`src/rtl/dmem_arb_pkg.sv`:
```
// Shared definitions for the data-memory arbiter: state encoding, access-size
// codes, owner encoding and the default DMA hold limit.
package dmem_arb_pkg;

    typedef enum logic [1:0] {
        ST_IDLE    = 2'd0,
        ST_CPU_OWN = 2'd1,
        ST_DMA_OWN = 2'd2
    } arb_state_t;

    localparam logic [1:0] BHW_BYTE = 2'd0;
    localparam logic [1:0] BHW_HALF = 2'd1;
    localparam logic [1:0] BHW_WORD = 2'd2;

    localparam logic OWNER_CPU = 1'b0;
    localparam logic OWNER_DMA = 1'b1;

    localparam int DEFAULT_MAX_HOLD = 4;

    // 32-bit increment that sticks at all-ones instead of wrapping
    function automatic logic [31:0] sat_inc32(input logic [31:0] value);
        sat_inc32 = (value == 32'hFFFF_FFFF) ? value : (value + 32'd1);
    endfunction

endpackage

```
`src/rtl/dmem_arb_hold_cnt.sv`:
```
// Saturating counter of consecutive DMA grants taken while the CPU waits.
// at_limit reflects the count as it will be after this cycle, so the arbiter
// can hand the next cycle to the CPU right after the last allowed DMA grant.
module dmem_arb_hold_cnt #(
    parameter int MAX_HOLD = 4
) (
    input  logic clk,
    input  logic rst_n,
    input  logic clr,
    input  logic inc,
    output logic at_limit
);

    localparam int              CW    = $clog2(MAX_HOLD + 1);
    localparam logic [CW-1:0]   LIMIT = CW'(MAX_HOLD);

    logic [CW-1:0] count_r;
    logic [CW-1:0] count_nxt_s;

    // next count: clear has priority, increment stops at the limit
    always_comb begin
        count_nxt_s = count_r;
        if (clr) begin
            count_nxt_s = '0;
        end else if (inc && (count_r != LIMIT)) begin
            count_nxt_s = count_r + CW'(1);
        end else begin
            count_nxt_s = count_r;
        end
    end

    // count register
    always_ff @(posedge clk or negedge rst_n) begin
        if (!rst_n) begin
            count_r <= '0;
        end else begin
            count_r <= count_nxt_s;
        end
    end

    assign at_limit = (count_nxt_s == LIMIT);

endmodule

```
`src/rtl/dmem_arbiter.sv`:
```
// Arbiter sharing one DataMemory port between the CPU load/store unit and the
// DMA loader. DMA wins contention, but after MAX_HOLD back-to-back DMA grants
// with the CPU waiting the CPU gets one cycle. Grants are the registered state.
// Optional stall statistics: define DMEM_ARBITER_STATS_EN to enable stall_count.
module dmem_arbiter
    import dmem_arb_pkg::*;
#(
    parameter int MAX_HOLD = DEFAULT_MAX_HOLD,
    parameter int AW       = 64
) (
    input  logic          clk,
    input  logic          rst_n,
    input  logic          cpu_req,
    input  logic          cpu_we,
    input  logic [AW-1:0] cpu_addr,
    input  logic [AW-1:0] cpu_wdata,
    input  logic [1:0]    cpu_bhw,
    input  logic          dma_req,
    input  logic          dma_we,
    input  logic [AW-1:0] dma_addr,
    input  logic [AW-1:0] dma_wdata,
    input  logic [1:0]    dma_bhw,
    output logic          cpu_gnt,
    output logic          dma_gnt,
    output logic [AW-1:0] rdata,
    output logic          rdata_valid,
    output logic          rdata_owner,
    output logic          pc_write,
    output logic [AW-1:0] mem_addr,
    output logic [AW-1:0] mem_wdata,
    output logic [1:0]    mem_bhw,
    output logic          mem_we,
    output logic          mem_re,
    input  logic [AW-1:0] mem_rdata,
    output logic [31:0]   stall_count
);

    arb_state_t state_r;
    arb_state_t state_nxt_s;
    logic       ready_r;
    logic       at_limit_s;
    logic       owner_req_s;
    logic       owner_we_s;
    logic       owner_id_s;

    dmem_arb_hold_cnt #(
        .MAX_HOLD (MAX_HOLD)
    ) u_hold_cnt (
        .clk      (clk),
        .rst_n    (rst_n),
        .clr      (state_r != ST_DMA_OWN),
        .inc      ((state_r == ST_DMA_OWN) && cpu_req),
        .at_limit (at_limit_s)
    );

    // ready_r holds off arbitration for the first edge after reset release
    always_ff @(posedge clk or negedge rst_n) begin
        if (!rst_n) begin
            ready_r <= 1'b0;
        end else begin
            ready_r <= 1'b1;
        end
    end

    // next owner from the live requests; DMA preferred unless its hold is used up
    always_comb begin
        state_nxt_s = ST_IDLE;
        if (!ready_r) begin
            state_nxt_s = ST_IDLE;
        end else if (cpu_req && dma_req) begin
            state_nxt_s = at_limit_s ? ST_CPU_OWN : ST_DMA_OWN;
        end else if (dma_req) begin
            state_nxt_s = ST_DMA_OWN;
        end else if (cpu_req) begin
            state_nxt_s = ST_CPU_OWN;
        end else begin
            state_nxt_s = ST_IDLE;
        end
    end

    // ownership state register
    always_ff @(posedge clk or negedge rst_n) begin
        if (!rst_n) begin
            state_r <= ST_IDLE;
        end else begin
            state_r <= state_nxt_s;
        end
    end

    assign cpu_gnt = (state_r == ST_CPU_OWN);
    assign dma_gnt = (state_r == ST_DMA_OWN);

    // memory port mux from the current owner; idle drives an inert port
    always_comb begin
        owner_req_s = 1'b0;
        owner_we_s  = 1'b0;
        owner_id_s  = OWNER_CPU;
        mem_addr    = '0;
        mem_wdata   = '0;
        mem_bhw     = BHW_BYTE;
        case (state_r)
            ST_CPU_OWN: begin
                owner_req_s = cpu_req;
                owner_we_s  = cpu_we;
                owner_id_s  = OWNER_CPU;
                mem_addr    = cpu_addr;
                mem_wdata   = cpu_wdata;
                mem_bhw     = cpu_bhw;
            end
            ST_DMA_OWN: begin
                owner_req_s = dma_req;
                owner_we_s  = dma_we;
                owner_id_s  = OWNER_DMA;
                mem_addr    = dma_addr;
                mem_wdata   = dma_wdata;
                mem_bhw     = dma_bhw;
            end
            ST_IDLE: begin
                owner_req_s = 1'b0;
            end
            default: begin
                owner_req_s = 1'b0;
            end
        endcase
    end

    // a request dropped while owning issues neither a read nor a write
    assign mem_we = owner_req_s & owner_we_s;
    assign mem_re = owner_req_s & ~owner_we_s;

    // capture read data at the end of the grant cycle and flag it for one cycle
    always_ff @(posedge clk or negedge rst_n) begin
        if (!rst_n) begin
            rdata       <= '0;
            rdata_valid <= 1'b0;
            rdata_owner <= OWNER_CPU;
        end else if (mem_re) begin
            rdata       <= mem_rdata;
            rdata_valid <= 1'b1;
            rdata_owner <= owner_id_s;
        end else begin
            rdata_valid <= 1'b0;
        end
    end

    assign pc_write = ~(cpu_req & ~cpu_gnt);

`ifdef DMEM_ARBITER_STATS_EN
    logic [31:0] stall_cnt_r;

    // count cycles in which the CPU is stalled waiting for the port
    always_ff @(posedge clk or negedge rst_n) begin
        if (!rst_n) begin
            stall_cnt_r <= 32'd0;
        end else if (!pc_write) begin
            stall_cnt_r <= sat_inc32(stall_cnt_r);
        end else begin
            stall_cnt_r <= stall_cnt_r;
        end
    end

    assign stall_count = stall_cnt_r;
`else
    assign stall_count = 32'd0;
`endif

endmodule
```
`config.mk`:
```
export PLATFORM = asap7
export DESIGN_NAME = dmem_arbiter
export DESIGN_NICKNAME = d
export VERILOG_FILES = /design/src/rtl/dmem_arb_pkg.sv /design/src/rtl/dmem_arb_hold_cnt.sv /design/src/rtl/dmem_arbiter.sv
export SDC_FILE = /design/constraint.sdc
export NUM_CORES = 1
export LEC_CHECK = 0
export ABC_AREA = 1
export BUFFER_PORTS_ARGS = -buffer_cell BUFx2_ASAP7_75t_R
export CAP_MARGIN = 20
export CORE_AREA = 0.5 0.5 18.9 19.1
export CORNER = WC
export DETAILED_ROUTE_END_ITERATION = 6
export DIE_AREA = 0 0 19.4 19.6
export SETUP_SLACK_MARGIN = 15.0
export SLEW_MARGIN = 25
export SYNTH_ARGS = -nofsm -noshare
export SYNTH_HDL_FRONTEND = slang
export SYNTH_SLANG_ARGS = --single-unit
```
`constraint.sdc`:
```
# times in ps, capacitances in fF
create_clock -name clk -period 360 [get_ports clk]
set_input_delay 18 -clock clk [delete_from_list [all_inputs] [get_ports clk]]
set_output_delay 18 -clock clk [all_outputs]
set_load 0.5 [all_outputs]
```
==> results of run 1 <==
## cells in the mapped netlist
library cell	number	area (um^2)
TIEHIx1	1	0.0437
OA21x2	1	0.102
NAND3x1	2	0.321
AOI22x1	1	0.146
DFFASRHQNx1	72	27.3
NOR2x1	6	0.525
BUFx12f	12	3.15
NAND2x2	1	0.146
BUFx6f	4	0.583
XOR2x2	2	0.321
INVx2	2	0.117
INVx1	75	3.28
OAI21x1	2	0.233
BUFx3	2	0.175
AND3x1	64	5.60
AO21x1	8	0.700
NOR3x1	1	0.160
NAND2x1	7	0.612
BUFx2	64	4.67
AO22x1	130	17.1
AO21x2	59	6.02
AOI21x1	4	0.467
NOR2x2	2	0.292
TIELOx1	1	0.0437
AND2x2	1	0.0875
AO22x2	1	0.146
## how the worst min path moves through the flow
stage | from | endpoint | slack, ps | depth (start not counted)
finish | rst_n | rdata[25]$_DFFE_PN0P_ | 4 | 4
global route | rst_n | rdata[25]$_DFFE_PN0P_ | 0.7 | 4
CTS | rst_n | rdata[44]$_DFFE_PN0P_ | 0.6 | 4
detailed placement | dma_req | state_r[0]$_DFF_PN0_ | 43 | 2
global placement | dma_req | state_r[0]$_DFF_PN0_ | 44 | 2
floorplan | rst_n | rdata[0]$_DFFE_PN0P_ | -10 | 0
## report_power, final
| group | internal [uW] | total (uW) | switching [uW] |
|---|---|---|---|
| sequential | 201 | 213 | 11.2 |
| combinational | 179 | 299 | 118 |
| clock | 64.8 | 139 | 73.8 |
## worst max-delay path: stages, from the launching register on
cell and delay, ps:
DFFASRHQNx1 106, BUFx3 43, NOR2x2 28, BUFx12f 41, BUFx6f 35, AO22x1 41, BUFx2 32
## cells by family (layout without fill, tap and decap cells)
logic type,Yosys count,in the layout,share of synthesized area
AO/OA/AOI/OAI,206,206,0.344
AND/OR/NAND/NOR,84,84,0.107
other,2,105,0.00121
flip-flops,72,72,0.378
XOR/XNOR,2,2,0.00444
buffers and inverters,159,819,0.166
## what timing repair did
action	4_1_cts	5_1_grt
pin swaps	53	26
hold buffers	137	0
setup buffers	12	3
setup endpoints to repair	203	206
cloned	9	5
gates resized for setup	144	104
endpoints found under the hold margin	94	0
## state kept, by name, indices dropped and copies added (netlist names)
signal              flops
rdata_owner             1
u_hold_cnt.count_r      3
rdata_valid             1
rdata                  64
ready_r                 1
state_r                 2
## placed cells by master, fill, tap and decap left out, types with 2 or more instances in the layout
| master | netlist | final |
|---|---|---|
| BUFx2 | 64 | 628 |
| TIEHIx1 | 1 | 73 |
| DFFASRHQNx1 | 72 | 72 |
| INVx1 | 75 | 71 |
| AO22x1 | 130 | 66 |
| AO22x2 | 1 | 65 |
| AND3x1 | 64 | 64 |
| AO21x2 | 59 | 59 |
| BUFx3 | 2 | 51 |
| TIELOx1 | 1 | 32 |
| BUFx12f | 12 | 27 |
| BUFx6f | 4 | 14 |
| BUFx4 | 0 | 9 |
| AO21x1 | 8 | 8 |
| NAND2x1 | 7 | 6 |
| NOR2x1 | 6 | 5 |
| INVx2 | 2 | 4 |
| AOI21x1 | 4 | 4 |
| INVx5 | 0 | 4 |
| NOR2x2 | 2 | 3 |
| BUFx10 | 0 | 3 |
| OAI21x1 | 2 | 2 |
| NAND2x2 | 1 | 2 |
| XOR2x2 | 2 | 2 |
| BUFx8 | 0 | 2 |
| BUFx4f | 0 | 2 |
| BUFx5 | 0 | 2 |
## layer usage
layer	vias to the layer above	wire (um)
M4	340	550
M7	-	0
M5	6	504
M1	3232	-
M3	896	1870
M6	0	0
M2	4681	1250
## area by class of cell
| cell class | instances | area, um^2 |
|---|---|---|
| clock buffers | 12 | 1.47 |
| clock inverters | 4 | 0.423 |
| fillers | 1744 | 201 |
| well taps | 136 | 3.97 |
| repair buffers | 726 | 60.2 |
| multi-input cells | 292 | 34.2 |
| flip-flops and latches | 72 | 27.3 |
| tie cells | 105 | 4.59 |
| inverters | 77 | 3.51 |
## metrics by stage
| stage | std cells | area, um^2 | setup slack (ps) |
|---|---|---|---|
| 5_1_grt | 1424 | 136 | -99.1 |
| 3_5_place_dp | 1242 | 114 | -45.5 |
| 4_1_cts | 1416 | 131 | -86.1 |
| 2_1_floorplan | 628 | 76.8 | -36.9 |
| 6_report | 1424 | 136 | -82.1 |
| 3_3_place_gp | 1242 | 114 | -44.8 |
==> reports/qor.csv, run 1 <==
metric,value,unit
status,"finished, violations left",
failing checks,negative setup slack,
WP data required,342,ps
gr busiest metal,M3,
diode count,0,
vias,9155,
post-layout util,0.403,
CTS Buf Count,9,
r2r worst-path depth,8,
Overflow after GRT,0,
Achievable Freq,2260,MHz
row count,68,
final RePlAce weighted congestion,0.602,
Worst setup startpoint,state_r[0]$_DFF_PN0_,
Cell variety after synth,26,
root buf cell,BUFx4,
number of remaining DRC errors,0,
Max Slew Vio Count,0,
number of global-route vias before repair,8744,
core footprint,337,um^2
clock-pin slew on the worst setup and hold paths,38,ps
sequential area share after synthesis,0.378,
clock network latency to the later pin of the worst-skew pair,94,ps
hold slack,3.99,ps
measured slew at the worst slew-check pin,193,ps
Hold WC Path Type,in2async,
Tot Pwr,650,uW
crit-path max FO,11,
crit end category,output port,
unrepaired setup endpoints after global routing,yes,
Max-Slew Margin vs Limit,0.396,
final setup fails,203,
Port Buffers,530,
first-pass GRT wire length,5630,um
Synth Instances,525,
Final Net Count,1613,
"Data arrival, critical path",424,ps
Iter 0 DRT Violations,123,
Initial Utilization,0.214,
via-per-instance ratio,6.43,
DR WL/cell,2.94,um
"reg-to-reg slack, setup",-69,ps
layout cell share with drive strength beyond 1,0.685,
post-layout min period,442,ps
die area,380,um^2
post-synthesis sequential element count,72,
Final Hold Viols,0,
worst IR drop on VDD,1.78,mV
ANT nets after route,0,
M3 GRT Util,0.247,
GRT Total Usage,0.127,
Die W,19.4,um
"Warnings, synthesis",1,
Pre-antenna DRT Iters,3,
worst r2r src,state_r[0]$_DFF_PN0_,
max-cap viol count,0,
final worst slack,-82.1,ps
CP Class,reg2out,
clock sinks,72,
FF-to-FF End,rdata[53]$_DFFE_PN0P_,
GRT M4 Usage,0.0730,
largest net degree at the start of global routing,42,
CTS H-tree lvls,3,
Static Leak,1.77,uW
crit path to,mem_addr[60],
PwrDens,4790,nW/um^2
Clock Skew,6.51,ps
Netlist Area Pre-Place,72.3,um^2
CTS tree,built,
io pins,563,
clock tree buffer depth,2,
Final HPWL DP,3410,um
setup TNS,-13356,ps
Total Routed Length,4180,um
P&R area growth vs syn,87.7,%
die height,19.6,um
syn_area_per_cell,0.138,um^2
crit start category,flip-flop,
fin crit share,1.23,
M2 Use GR,0.223,
Note: power is estimated with default switching activity, not from simulation.
==> inputs of run 2 (changes only) <==
Settings changed: SETUP_SLACK_MARGIN 15.0 to 40.0.
==> run 2 against run 1 <==
Clock skew shrank 0.18 ps. Critical path depth increased by 1. Sequential power about the same. Maximum frequency is 3.2% lower. Clock power decreased by 12%. Sequential share of layout area rose by 0.078 points. First-iteration DRC count rose by 11%. Combinational power about the same. Total power down 2.6%. Final area decreased by 0.39%. The run still ends with negative setup slack unresolved. Cell count increased by 0.63%. Worst setup slack worse by 14 ps.
==> reports/qor.csv, run 2 (same netlist as run 1, synthesis figures left out) <==
metric,value,unit
CP dominant cell by count,BUFx6f,
fin cells,1433,
"most common cell after layout, fill and taps aside",BUFx2,
Post-Layout Inst Area,135,um^2
clock-pin slew on the worst setup and hold paths,35,ps
CP max stage cell,DFFASRHQNx1,
Total Routed Length,4280,um
CTS tree,built,
diode count,0,
Overflow after GRT,0,
row count,68,
FF-to-FF End,rdata[57]$_DFFE_PN0P_,
Max-Slew Margin vs Limit,0.691,
measured slew at the worst slew-check pin,99.0,ps
Filler Cell Count,1670,
first-pass GRT wire length,5740,um
Clock Skew,6.33,ps
Final Hold Viols,0,
Port Buffers,530,
core footprint,337,um^2
crit end category,output port,
post-layout util,0.401,
worst r2r src,state_r[1]$_DFF_PN0_,
crit-path max cell delay,106,ps
Largest regs,"rdata (64), u_hold_cnt.count_r (3), state_r (2)",
most frequent cells in the layout,"BUFx2, INVx1, TIEHIx1",
PwrDens,4680,nW/um^2
layout cell share with drive strength beyond 1,0.680,
via-per-instance ratio,6.50,
# placed instances,1247,
Iter 0 DRT Violations,136,
DR WL M4,695,um
status,"finished, violations left",
Final Net Count,1622,
WP data required,342,ps
io pins,563,
CTS H-tree lvls,3,
crit-path max FO,9,
clock network latency to the later pin of the worst-skew pair,93,ps
ANT nets after route,0,
Final HPWL DP,3530,um
Placement Cell Area,114,um^2
"Data arrival, critical path",438,ps
crit path to,mem_addr[5],
final RePlAce weighted congestion,0.620,
Hold WC Path Type,in2reg,
clock sinks,72,
Static Leak,1.75,uW
number of global-route vias before repair,8752,
Max Slew Vio Count,0,
Die W,19.4,um
unrepaired setup endpoints after global routing,yes,
post-layout min period,456,ps
Pre-antenna DRT Iters,4,
CTS Buf Count,9,
worst IR drop on VDD,2.04,mV
Largest Register,rdata,
Largest register FFs,64,
CP Class,reg2out,
clock tree buffer depth,2,
Tot Pwr,633,uW
"reg-to-reg slack, setup",-85,ps
vias,9310,
P&R area growth vs syn,87.0,%
M3 WL,1730,um
crit start category,flip-flop,
largest net degree at the start of global routing,41,
GRT Total Usage,0.131,
die height,19.6,um
CP Cell Sequence,BUFx3 > NOR2x2 > BUFx6f > BUFx6f > BUFx12f > AO22x2 > BUFx2,
number of remaining DRC errors,0,
root buf cell,BUFx4,
die area,380,um^2
M2 wire length,1300,um
DR WL/cell,2.99,um
Initial Utilization,0.214,
failing checks,negative setup slack,
final worst slack,-96.4,ps
fin crit share,1.27,
final setup fails,203,
r2r worst-path depth,8,
max-cap viol count,0,
Worst setup startpoint,state_r[1]$_DFF_PN0_,
Achievable Freq,2190,MHz
## run 2: changes by cell type in the layout (fill, tap and decap cells not counted), moves of 2 or more
cell / previous run / this run
BUFx6f: 14 / 22
INVx5: 4 / 1
AO22x1: 66 / 71
AO22x2: 65 / 60
BUFx3: 51 / 59
BUFx4f: 2 / 4
INVx1: 71 / 73
BUFx12f: 27 / 20
BUFx2: 628 / 630
## run 2: report_power, final
part	switching, uW	internal [uW]	leakage [uW]
registers	11.2	202	0.162
clock network	63.9	59.5	0.0273
logic	117	178	1.56
## run 2: layout make-up
class                      count  area (um^2)  area share
sequential                    72         27.3       0.202
tie                          105         4.59      0.0340
clock inverter                 2        0.146     0.00108
inverter                      77         3.47      0.0257
multi-input combinational    292         33.9       0.250
tap                          136         3.97      0.0293
clock buffer                  14         1.52      0.0112
timing repair buffer         735         60.3       0.446
## run 2: worst min path at each step
stage | startpoint | endpoint | depth (start not counted)
after global placement | dma_req | state_r[0]$_DFF_PN0_ | 2
after CTS | mem_rdata[29] | rdata[29]$_DFFE_PN0P_ | 4
after detailed placement | dma_req | state_r[0]$_DFF_PN0_ | 2
final | cpu_req | state_r[1]$_DFF_PN0_ | 4
after global routing | cpu_req | state_r[1]$_DFF_PN0_ | 4
after floorplan | rst_n | rdata[0]$_DFFE_PN0P_ | 0
## run 2: timing repair
action,4_1_cts,5_1_grt
setup buffers,16,2
setup endpoints to repair,205,206
resized for setup,158,57
pin swaps,11,13
hold buffers,135,2
gates cloned,10,3
hold endpoints to repair,97,2
## run 2: worst max-delay path, delay by kind of cell, from the launching register on
kind	cells	cell delay, ps
simple gates	1	24
buf+inv	5	174
flops	1	106
compound gates	1	35
## run 2: routing by layer
layer / up-vias / GRT usage / share of wire
M7: - / 0 / 0
M6: 0 / 0 / 0
M5: 2 / 0.0938 / 0.13
M4: 352 / 0.0876 / 0.16
M3: 962 / 0.227 / 0.40
M2: 4743 / 0.244 / 0.30
M1: 3251 / - / -
## run 2: per-stage QoR
stage / setup slack, ps / hold slack, ps / TNS, ps
after detailed placement: -61.3 / 44.9 / -3898
final: -96.4 / 6.58 / -15524
after global routing: -114 / 0.665 / -18495
after floorplan: -36.9 / -10.2 / -2250
after CTS: -102 / 0.397 / -15931
after global placement: -59.6 / 44.5 / -3594
